<file path="config.mk">
export PLATFORM = asap7
export DESIGN_NAME = cache_mem
export DESIGN_NICKNAME = d
export VERILOG_FILES = /design/src/rtl/cache_pkg.sv /design/src/rtl/cache_way_select.sv /design/src/rtl/cache_mem.sv
export SDC_FILE = /design/constraint.sdc
export NUM_CORES = 1
export LEC_CHECK = 0
export ABC_CLOCK_PERIOD_IN_PS = 650
export BUFFER_PORTS_ARGS = -buffer_cell BUFx2_ASAP7_75t_R
export CAP_MARGIN = 20
export CORE_ASPECT_RATIO = 2
export CORE_MARGIN = 1
export CORE_UTILIZATION = 67
export CORNER = TC
export CTS_CLUSTER_SIZE = 10
export DETAILED_ROUTE_END_ITERATION = 16
export PLACE_DENSITY = 0.87
export SYNTH_ARGS = -nofsm -noshare
export SYNTH_HDL_FRONTEND = slang
export SYNTH_SLANG_ARGS = --single-unit
</file>
<file path="constraint.sdc">
# times in ps, capacitances in fF
create_clock -name clk -period 650 [get_ports clk]
set_input_delay 97.5 -clock clk [delete_from_list [all_inputs] [get_ports clk]]
set_output_delay 97.5 -clock clk [all_outputs]
set_load 0.5 [all_outputs]
</file>
<file path="src/rtl/cache_pkg.sv">
// cache_pkg
// Shared address-split helpers for the data cache. The controller and the tag/data array
// use the same functions so both sides agree on way/set/tag field widths.
//   way_size(num_ways)                 : bits needed to name a way
//   set_size(num_sets)                 : bits needed to name a set
//   tag_size(addr, num_sets, block)    : tag bits left after set index and block offset
package cache_pkg;

   localparam int unsigned DefAddrSize  = 32;
   localparam int unsigned DefNumSets   = 4;
   localparam int unsigned DefNumWays   = 2;
   localparam int unsigned DefBlockSize = 32;

   function automatic int unsigned way_size(input int unsigned num_ways);
      return $clog2(num_ways);
   endfunction

   function automatic int unsigned set_size(input int unsigned num_sets);
      return $clog2(num_sets);
   endfunction

   // Block offset is counted in bytes: BLOCK_SIZE bits / 8 bits per byte, addressed as
   // BLOCK_SIZE/4 in the cache's address map.
   function automatic int unsigned tag_size(input int unsigned addr_size,
                                            input int unsigned num_sets,
                                            input int unsigned block_size);
      return addr_size - $clog2(num_sets) - $clog2(block_size / 4);
   endfunction

   // One cache line with the default geometry.
   typedef struct packed {
      logic                                                         valid;
      logic [tag_size(DefAddrSize, DefNumSets, DefBlockSize)-1:0]   tag;
      logic [DefBlockSize-1:0]                                      data;
   } line_t;

endpackage

</file>
<file path="src/rtl/cache_way_select.sv">
// cache_way_select
// Picks the lowest-index way whose bit in valid_i is 0; if every bit is set, falls back to
// fifo_ptr_i. Used for fill-way selection (valid vector) and, fed with ~hit, as the hit-way
// encoder.
//   valid_i    : per-way flag, 0 marks a candidate
//   fifo_ptr_i : fallback way when no candidate exists
//   way_o      : selected way
module cache_way_select #(
   parameter int unsigned NUM_WAYS = 2,
   parameter int unsigned WaySize  = 1
) (
   input  logic [NUM_WAYS-1:0] valid_i,
   input  logic [WaySize-1:0]  fifo_ptr_i,
   output logic [WaySize-1:0]  way_o
);

   always_comb begin
      way_o = fifo_ptr_i;
      // Walk downward so the lowest free index is the last one assigned.
      for (int i = NUM_WAYS - 1; i >= 0; i--) begin
         if (!valid_i[i]) begin
            way_o = WaySize'(i);
         end
      end
   end

endmodule

</file>
<file path="src/rtl/cache_mem.sv">
// cache_mem
// Tag/data/valid storage for a set-associative data cache, with combinational lookup and
// fill-way suggestion (first invalid way, else per-set round-robin pointer).
//   clk          : clock, all state changes on the rising edge
//   rst          : synchronous active-low reset, clears valid bits and round-robin pointers
//   write_way    : way written when write_enable is high
//   set          : set index for lookup and write
//   tag          : lookup tag, also the tag stored on write
//   write_enable : write strobe
//   write_data   : line data to store
//   read_data    : data of lowest-index hitting way, 0 on miss
//   read_valid   : hit indicator
//   populate_way : way the controller should fill for set
module cache_mem
   import cache_pkg::*;
#(
   parameter int unsigned ADDR_SIZE  = 32,
   parameter int unsigned NUM_SETS   = 4,
   parameter int unsigned NUM_WAYS   = 2,
   parameter int unsigned BLOCK_SIZE = 32
) (
   input  logic                                                clk,
   input  logic                                                rst,
   input  logic [way_size(NUM_WAYS)-1:0]                       write_way,
   input  logic [set_size(NUM_SETS)-1:0]                       set,
   input  logic [tag_size(ADDR_SIZE, NUM_SETS, BLOCK_SIZE)-1:0] tag,
   input  logic                                                write_enable,
   input  logic [BLOCK_SIZE-1:0]                               write_data,
   output logic [BLOCK_SIZE-1:0]                               read_data,
   output logic                                                read_valid,
   output logic [way_size(NUM_WAYS)-1:0]                       populate_way
);

   localparam int unsigned WaySize = way_size(NUM_WAYS);
   localparam int unsigned SetSize = set_size(NUM_SETS);
   localparam int unsigned TagSize = tag_size(ADDR_SIZE, NUM_SETS, BLOCK_SIZE);

   logic [NUM_WAYS-1:0]   valid_q    [NUM_SETS];
   logic [NUM_WAYS-1:0]   valid_d    [NUM_SETS];
   logic [WaySize-1:0]    fifo_ptr_q [NUM_SETS];
   logic [WaySize-1:0]    fifo_ptr_d [NUM_SETS];
   logic [TagSize-1:0]    tag_q      [NUM_SETS][NUM_WAYS];
   logic [BLOCK_SIZE-1:0] data_q     [NUM_SETS][NUM_WAYS];

   logic [NUM_WAYS-1:0]   hit;
   logic [WaySize-1:0]    hit_way;

   // Next state for the resettable bookkeeping.
   always_comb begin
      valid_d    = valid_q;
      fifo_ptr_d = fifo_ptr_q;
      if (write_enable) begin
         valid_d[set][write_way] = 1'b1;
         // Pointer only advances when the fill lands on it, so out-of-order fills of free
         // ways do not disturb round-robin order.
         if (write_way == fifo_ptr_q[set]) begin
            fifo_ptr_d[set] = fifo_ptr_q[set] + 1'b1;
         end
      end
   end

   always_ff @(posedge clk) begin
      if (!rst) begin
         for (int s = 0; s < NUM_SETS; s++) begin
            valid_q[s]    <= '0;
            fifo_ptr_q[s] <= '0;
         end
      end else begin
         valid_q    <= valid_d;
         fifo_ptr_q <= fifo_ptr_d;
      end
   end

   // Tag and data need no reset; valid gates their use.
   always_ff @(posedge clk) begin
      if (rst && write_enable) begin
         tag_q[set][write_way]  <= tag;
         data_q[set][write_way] <= write_data;
      end
   end

   always_comb begin
      hit = '0;
      for (int w = 0; w < NUM_WAYS; w++) begin
         hit[w] = valid_q[set][w] && (tag_q[set][w] == tag);
      end
   end

   // Lowest hitting way: the lowest index where ~hit is 0.
   cache_way_select #(
      .NUM_WAYS (NUM_WAYS),
      .WaySize  (WaySize)
   ) u_hit_sel (
      .valid_i    (~hit),
      .fifo_ptr_i ('0),
      .way_o      (hit_way)
   );

   cache_way_select #(
      .NUM_WAYS (NUM_WAYS),
      .WaySize  (WaySize)
   ) u_fill_sel (
      .valid_i    (valid_q[set]),
      .fifo_ptr_i (fifo_ptr_q[set]),
      .way_o      (populate_way)
   );

   assign read_valid = |hit;
   assign read_data  = read_valid ? data_q[set][hit_way] : '0;

endmodule

</file>
==> summary.txt, run 1 <==
Run status - finished, final reports clean
Port bufs - 98
Worst hold path type - in2reg
Final Slew Violations - 0
Fmax - 1540 MHz
Final GP Congestion - 0.558
P_leak - 0.293 µW
Total number of vias - 22700
Req. time, crit path - 553 ps
WL/cell - 2.44 µm
Main area contributors after synthesis - DFFHQNx1, AO21x1, NOR2x1, OA211x2, BUFx2
Simple-Gate Fraction of Synth Area - 24.0%
Synth warn - 1
Combinational Power Share - 22.7%
CP max FO - 54
Post-layout worst setup margin - 2.05 ps
Final setup fails - 0
Sequential cell area - 141 µm²
Net Sw Frac - 25.9%
Slew margin rel. - 40.1%
Complex-gate fraction of the synthesized area - 26.2%
Net Switching - 777 µW
CTS Hold Buffers Added - 0
Row count - 117
Most frequent cells in the layout - AO21x1, NOR2x1, DFFHQNx1
CTS tree - built
Worst setup SP type - primary input
Core area - 502 µm²
DRC errors left - 0
Largest net degree at the start of global routing - 80
First-pass GRT wire length - 11.0 mm
First-pass DRT Iterations - 4
M2 WL - 2.30 mm
Async set-reset flop share out of synthesis - 0%
Fillers - 2428
M3 WL - 3.77 mm
Flop and latch count out of synthesis - 484
Register area share after synthesis - 41.6%
Data arrival time of the critical path - 550 ps
Mapped Cells - 2681
Pwr Total - 3000 µW
Tmin final - 648 ps
Ant diodes - 0
Pre-CTS WS - 21.7 ps
Synth top area share - 41.6%
Final cell count without fillers - 2884
Largest area contributor in the netlist - DFFHQNx1
1st-iter DRT viols - 576
XOR/XNOR share of the synthesized area - 1.46%
Starting density of the core - 67.7%
Die width - 17.9 µm
Worst VDD drop - 4230 µV
Tcrit/Tclk final - 99.7%
Multi-input logic area - 176 µm²
PwrDens - 8340 nW/µm²
Worst-Margin Slew - 192 ps
Die Height - 33.8 µm
Clk Latency, worst-skew pair - 99 ps
CTS Buffer Depth - 3
IO Pins - 99
Sequential share of power - 46.8%
Synthesized Nets - 2746
Worst Skew - 3.66 ps
Final hold vios - 0
Reg clk slew, reported paths - 11 ps
Cts repair resizes - 0
Largest family of logic cells by synthesized area - compound AO/OA/AOI/OAI gates
Clock Tree Root - BUFx8
Max_cap viols - 0
Most common cell after layout, fill and taps aside - AO21x1
Placed cells - 2826
Layout overhead on the synthesized area - 5.87%
Mapped Area - 339 µm²
Gr ovfl total - 0
Post-synthesis adder-cell area fraction - 0%
All-layer global routing usage - 13.7%
Share of layout cells above drive strength 1 - 24.0%
Clock tree sinks - 484
Clk pwr share - 30.5%
Die area - 606 µm²
Via density - 7.86
Main synth FF type - DFFHQNx1
Inserted Clock Buffers - 54
Syn avg cell area - 0.127 µm²
WL M4 - 705 µm
Count of different cell masters after synthesis - 35
Final hold slack - 29.8 ps
Internal power - 2220 µW
TNS Setup - 0 ps
WS Path Type - in2out
CP endpoint kind - primary output
Post-DP HPWL - 4.52 mm
RSZ-0062 raised after global routing - false
Vias in the first global route - 21200
Nets - 2713
H-tree levels - 2
Routed wire length - 7.03 mm
Final ANT Viol Nets - 0
Total setup buffers inserted after CTS - 0
## through the flow
stage / instance area, µm² / util, %
3_3_place_gp: 342 / 68.1
3_5_place_dp: 342 / 68.1
2_1_floorplan: 339 / -
4_1_cts: 359 / 71.7
5_1_grt: 359 / 71.7
6_report: 359 / 71.7
## kinds of logic after synthesis
logic type / count (synthesis)
simple gates: 896
flops: 484
compound gates: 918
buf+inv: 352
xor+xnor: 31
## synthesized netlist by cell type (3+ instances only)
cell type,count
AO21x1,665
NOR2x1,486
DFFHQNx1,484
BUFx2,211
AND2x2,173
OA211x2,135
INVx1,116
NAND2x1,106
OR2x2,41
OA21x2,37
NOR3x1,36
AOI21x1,23
BUFx3,21
XOR2x2,19
OR3x1,17
AND3x1,15
AO32x1,12
XNOR2x2,12
OAI21x1,9
AOI211x1,8
AO211x2,6
AO22x1,6
OR4x1,6
AND4x1,5
OA22x2,5
AND5x1,4
AO221x1,4
OAI22x1,4
OR5x1,4
AOI22x1,3
BUFx6f,3
## area by class of cell
cell class / instances / share of cell area, %
clock buffers: 57 / 4.88
flip-flops and latches: 484 / 39.3
multi-input cells: 1845 / 48.8
clock inverters: 1 / 0.0284
well taps: 234 / 1.90
inverters: 117 / 1.44
repair buffers: 146 / 3.63
## critical path, stage by stage
cell,delay (ps)
BUFx8,31
BUFx6f,42
BUFx6f,44
NAND2x1,26
OA211x2,34
NOR2x1,14
OR5x1,43
OR4x1,48
BUFx6f,39
NOR3x1,21
AO21x1,21
BUFx2,18
## sequential cells by signal, summed over array words and instances, names as in the netlist
name        count
data_q        256
valid_q         8
tag_q         216
fifo_ptr_q      4
## power groups by stage
| stage | sequential [µW] | clock, µW | combinational, µW |
|---|---|---|---|
| 2_1_floorplan | 1400 | 0 | 612 |
| 3_3_place_gp | 1420 | 0 | 663 |
| 3_5_place_dp | 1420 | 0 | 673 |
| 4_1_cts | 1400 | 918 | 678 |
| 5_1_grt | 1420 | 946 | 711 |
| 6_report | 1400 | 914 | 681 |
## worst paths after layout
check                             startpoint  cells past startpoint                          to  slack, ps
setup reg to reg  fifo_ptr_q[2]$_SDFFE_PN0P_                      8  fifo_ptr_q[0]$_SDFFE_PN0P_        381
hold / removal                 write_data[8]                      2     data_q[1][40]$_DFFE_PP_         30
hold reg to reg   fifo_ptr_q[0]$_SDFFE_PN0P_                      1  fifo_ptr_q[0]$_SDFFE_PN0P_         62
setup / recovery                      set[0]                     12               read_data[28]          2
## routing by layer
metal	track usage [%]	part of all wire [%]	vias up
M1	-	-	8861
M2	29.4	33	12300
M3	30.9	54	1382
M4	2.16	10	143
M5	3.74	3.6	2
M6	0	0.014	0
M7	0	0	-
No activity file was read; power rests on OpenSTA's default activity.
==> inputs of run 2 (changes only) <==
==> constraint.sdc (replaced) <==
# times in ps, capacitances in fF
create_clock -name clk -period 650 [get_ports clk]
set_input_delay 130 -clock clk [delete_from_list [all_inputs] [get_ports clk]]
set_output_delay 130 -clock clk [all_outputs]
set_load 0.5 [all_outputs]
==> run 2 against run 1 <==
Net effect:
- routed wire length rose by 3.7%
- clock-buffer cell count fell by 2
- setup slack improved by 0.075 ps
- hold slack improved by 33 ps
- sequential share of layout area fell by 0.95 points
- global-route usage rose by 0.32 points
- power fell by 0.27%
- clock skew rose by 5.9 ps
- combinational power rose by 2%
- first-iteration DRC count fell by 15%
==> summary.txt, run 2 (same netlist as run 1, synthesis figures left out) <==
Clock Tree Root - BUFx8
CTS tree - built
Most frequent cells in the layout - AO21x1, NOR2x1, DFFHQNx1
Final setup fails - 0
Inserted Clock Buffers - 54
Reg with most FFs - data_q
Reg clk slew, reported paths - 12 ps
Ant diodes - 0
Placed cells - 2849
WL M4 - 748 µm
Max reg flops - 256
Post-DP HPWL - 4.53 mm
Reg2reg start - fifo_ptr_q[2]$_SDFFE_PN0P_
PwrDens - 8120 nW/µm²
IO Pins - 99
Vias in the first global route - 21900
M2 WL - 2.30 mm
DP Area - 345 µm²
R2r endpoint - fifo_ptr_q[0]$_SDFFE_PN0P_
TNS Setup - 0 ps
Slew margin rel. - 24.4%
RSZ-0062 raised after global routing - true
Data arrival time of the critical path - 518 ps
Run status - finished, final reports clean
Routed wire length - 7.29 mm
H-tree levels - 2
Req. time, crit path - 520 ps
Clk Latency, worst-skew pair - 100 ps
Nets - 2770
Worst VDD drop - 3860 µV
Row count - 117
1st-iter DRT viols - 492
Tcrit/Tclk final - 99.7%
Final cell count without fillers - 2940
First-pass GRT wire length - 11.2 mm
CTS Hold Buffers Added - 0
Final Slew Violations - 0
Via density - 7.86
Worst-Margin Slew - 242 ps
M3 WL - 3.93 mm
Hold Path Depth - 2
All-layer global routing usage - 14.1%
Port bufs - 98
Worst Skew - 9.53 ps
Tmin final - 648 ps
WS Path Type - in2out
P_leak - 0.311 µW
First-pass DRT Iterations - 4
Fillers - 2385
Starting density of the core - 67.7%
Pwr Total - 2990 µW
Max_cap viols - 0
Fmax - 1540 MHz
Die area - 606 µm²
FF-to-FF setup slack - 376 ps
CTS Buffer Depth - 3
Die Height - 33.8 µm
Final GP Congestion - 0.616
Most common cell after layout, fill and taps aside - AO21x1
Die width - 17.9 µm
Worst hold path type - in2reg
R2R cell count - 8
Final ANT Viol Nets - 0
Gr ovfl total - 0
Hold EP - data_q[2][40]$_DFFE_PP_
Core area - 502 µm²
CP max FO - 17
CP endpoint kind - primary output
Clock tree sinks - 484
Hold path start - write_data[8]
Largest regs - data_q x256, tag_q x216, valid_q x8
Worst setup SP type - primary input
Total number of vias - 23100
DRC errors left - 0
Layout overhead on the synthesized area - 8.49%
WL/cell - 2.48 µm
Final hold vios - 0
Largest net degree at the start of global routing - 103
Share of layout cells above drive strength 1 - 25.8%
Final Cell Area - 368 µm²
## run 2: changes by cell type in the layout (fill, tap and decap cells not counted), sizes merged
cell,before,now
BUF,203,255
INV,118,119
OR2,42,45
## run 2: worst max-delay path by stage
| stage | start | to | slack [ps] | depth (start not counted) |
|---|---|---|---|---|
| floorplan | set[0] | read_data[22] | 75 | 12 |
| global placement | set[0] | read_data[8] | 3 | 13 |
| detailed placement | set[0] | read_data[7] | -5 | 13 |
| CTS | set[0] | read_data[28] | 4 | 13 |
| global route | set[0] | read_data[14] | -1 | 14 |
| finish | set[0] | read_data[25] | 2 | 14 |
## run 2: layout make-up
cell class	count	area, µm²	area share [%]
clock buffer	55	16.9	4.59
clock inverter	2	0.248	0.0673
inverter	117	5.31	1.44
multi-input combinational	1848	176	47.9
sequential	484	141	38.3
tap	234	6.82	1.85
timing repair buffer	200	21.6	5.86
## run 2: worst max-delay path: stages
cell and delay (ps):
BUFx12f 19, INVx11 19, BUFx6f 26, BUFx6f 22
AOI21x1 11, AO32x1 36, OR5x1 58, NOR2x1 17
AND4x2 47, BUFx3 25, BUFx6f 18, OA211x2 31
AO21x1 20, BUFx2 17
## run 2: metrics by stage
stage          utilization (%)  setup slack [ps]  hold WS, ps
2_1_floorplan                -              74.8         59.1
3_3_place_gp              68.8              2.90         60.5
3_5_place_dp              68.8             -4.84         62.9
4_1_cts                   72.9              3.65         57.4
5_1_grt                   73.4             -1.38         58.4
6_report                  73.4              2.13         62.6
## run 2: timing repair
action | in CTS | in global routing
endpoints found under the hold margin | 0 | 0
pin swaps | 4 | 9
gates resized for setup | 30 | 30
cloned | 9 | 4
setup buffers | 10 | 12
setup endpoints to repair | 22 | 32
## run 2: layer usage
metal  global-route usage, %  up-vias
M1                         -     8976
M2                      28.9    12500
M3                      32.1     1453
M4                      2.28      187
M5                      4.45        4
M6                         0        0
M7                         0        -
## run 2: report_power, final
group / switching [µW] / internal [µW] / total (µW)
Clock: 342 / 551 / 892
Sequential: 160 / 1240 / 1400
Combinational: 277 / 418 / 695
Total: 779 / 2210 / 2990
==> inputs of run 3 (changes only) <==
--- a/config.mk
+++ b/config.mk
@@ -6,15 +6,16 @@
 export NUM_CORES = 1
 export LEC_CHECK = 0
 export ABC_CLOCK_PERIOD_IN_PS = 650
-export BUFFER_PORTS_ARGS = -buffer_cell BUFx2_ASAP7_75t_R
 export CAP_MARGIN = 20
 export CORE_ASPECT_RATIO = 2
 export CORE_MARGIN = 1
-export CORE_UTILIZATION = 67
+export CORE_UTILIZATION = 70
 export CORNER = TC
+export CTS_BUF_LIST = BUFx4_ASAP7_75t_R
 export CTS_CLUSTER_SIZE = 10
 export DETAILED_ROUTE_END_ITERATION = 16
-export PLACE_DENSITY = 0.87
+export DONT_BUFFER_PORTS = 1
+export PLACE_DENSITY = 0.89
 export SYNTH_ARGS = -nofsm -noshare
 export SYNTH_HDL_FRONTEND = slang
 export SYNTH_SLANG_ARGS = --single-unit
==> run 3 against run 2 <==
Net effect:
- the flow now finishes with violations (setup timing)
- maximum frequency is 2.4% lower
- routed wire length is 5.3% lower
- die area is 3.9% lower
- hold slack worse by 33 ps
- non-clock buffer count is 116 lower
- critical endpoint is now read_data[10]
==> summary.txt, run 3 (same netlist as run 1, synthesis figures left out) <==
Largest net degree at the start of global routing - 348
R2r endpoint - fifo_ptr_q[0]$_SDFFE_PN0P_
Share of layout cells above drive strength 1 - 23.9%
Reg with most FFs - data_q
Post-DP HPWL - 4.07 mm
Worst VDD drop - 2950 µV
CP endpoint kind - primary output
IO Pins - 99
Inserted Clock Buffers - 75
Via density - 7.96
Final Slew Violations - 0
Ant diodes - 0
Port bufs - 0
Max reg flops - 256
Die area - 582 µm²
Final setup fails - 32
Layout overhead on the synthesized area - 4.41%
Worst-Margin Slew - 253 ps
P_leak - 0.285 µW
Worst setup SP type - primary input
Clock tree sinks - 484
Worst Skew - 3.10 ps
First-pass DRT Iterations - 4
Worst Setup SP - set[1]
Core area - 481 µm²
WS Path Type - in2out
Reg clk slew, reported paths - 19 ps
Final Cell Area - 354 µm²
CTS tree - built
Largest regs - data_q x256, tag_q x216, valid_q x8
PwrDens - 7450 nW/µm²
Final GP Congestion - 0.576
FF-to-FF setup slack - 376 ps
CP Capture Point - read_data[10]
Clk Latency, worst-skew pair - 103 ps
Data arrival time of the critical path - 534 ps
TNS Setup - -248 ps
Fmax - 1510 MHz
All-layer global routing usage - 13.6%
Tmin final - 664 ps
Row count - 115
Req. time, crit path - 520 ps
Reg2reg start - fifo_ptr_q[2]$_SDFFE_PN0P_
First-pass GRT wire length - 10.4 mm
Die Height - 33.1 µm
Vias in the first global route - 20500
Pwr Total - 2640 µW
Gr ovfl total - 0
Max_cap viols - 0
Clock Tree Root - BUFx4
Die width - 17.6 µm
WL/cell - 2.40 µm
Run status - complete, but fails checks
Tcrit/Tclk final - 102%
Total number of vias - 22900
Final hold vios - 0
Starting density of the core - 70.5%
Worst hold path type - in2reg
1st-iter DRT viols - 615
DRC errors left - 0
DP Area - 336 µm²
H-tree levels - 3
R2R cell count - 8
Most common cell after layout, fill and taps aside - AO21x1
Slew margin rel. - 20.9%
Nets - 2672
CTS Buffer Depth - 3
CP max FO - 151
Most frequent cells in the layout - AO21x1, NOR2x1, DFFHQNx1
Final ANT Viol Nets - 0
Failing checks - setup timing
Post-layout worst setup margin - -13.9 ps
Routed wire length - 6.90 mm
-- run 3: cell count changes in the layout (fill, tap and decap cells not counted), sizes merged --
cell / before / now
BUF: 255 / 188
CKINVDC: 0 / 1
INV: 119 / 123
OR2: 45 / 42
-- run 3: area by class of cell --
type                            instances  area (µm²)
Timing Repair Buffer                   84        13.4
Clock buffer                          104        10.6
Sequential cell                       484         141
Inverter                              117        5.69
Clock inverter                          7       0.408
Tap cell                              230        6.71
Multi-Input combinational cell       1845         176
Fill cell                            2312         127
-- run 3: critical path, cell delays in order --
cell     delay [ps]
OA211x2          96
AO21x1           25
AO221x1          28
AO221x1          32
OR5x1            58
BUFx6f           31
BUFx4f           31
NOR3x1           16
AO21x1           18
-- run 3: how the worst min path moves through the flow --
| stage | startpoint | endpoint | depth (start not counted) |
|---|---|---|---|
| after global placement | fifo_ptr_q[0]$_SDFFE_PN0P_ | fifo_ptr_q[0]$_SDFFE_PN0P_ | 1 |
| after floorplan | fifo_ptr_q[0]$_SDFFE_PN0P_ | fifo_ptr_q[0]$_SDFFE_PN0P_ | 1 |
| final | write_data[22] | data_q[2][22]$_DFFE_PP_ | 1 |
| after CTS | write_data[22] | data_q[2][22]$_DFFE_PP_ | 1 |
| after global routing | write_data[27] | data_q[3][27]$_DFFE_PP_ | 1 |
| after detailed placement | fifo_ptr_q[0]$_SDFFE_PN0P_ | fifo_ptr_q[0]$_SDFFE_PN0P_ | 1 |
-- run 3: per-stage QoR --
stage / hold WS (ps) / utilization (%) / instances / setup WS [ps]
6_report: 29.7 / 73.6 / 2871 / -13.9
5_1_grt: 20.3 / 73.6 / 2871 / -11.3
4_1_cts: 25.1 / 72.5 / 2853 / -5.71
3_5_place_dp: 60.6 / 69.8 / 2739 / -27.9
3_3_place_gp: 60.3 / 69.8 / 2739 / -22.2
2_1_floorplan: 59.1 / - / 2681 / 74.8
-- run 3: timing repair --
action | CTS | global route
hold buffers | 0 | 0
setup endpoints to repair | 32 | 33
pin swaps | 3 | 5
resized for setup | 22 | 17
gates cloned | 3 | 11
setup buffers | 0 | 5
-- run 3: layer usage --
layer	wire (µm)	up-vias	share of wire, %	track usage (%)
M1	-	8809	-	-
M2	2370	12200	34	32.4
M3	3370	1677	49	27.5
M4	959	172	14	3.45
M5	209	0	3.0	3.31
M6	0	0	0	0
M7	0	-	0	0
-- run 3: power by group --
group / internal (µW) / total [µW] / switching [µW]
registers: 1230 / 1390 / 160
logic: 415 / 664 / 249
clock network: 286 / 586 / 300
total: 1930 / 2640 / 708
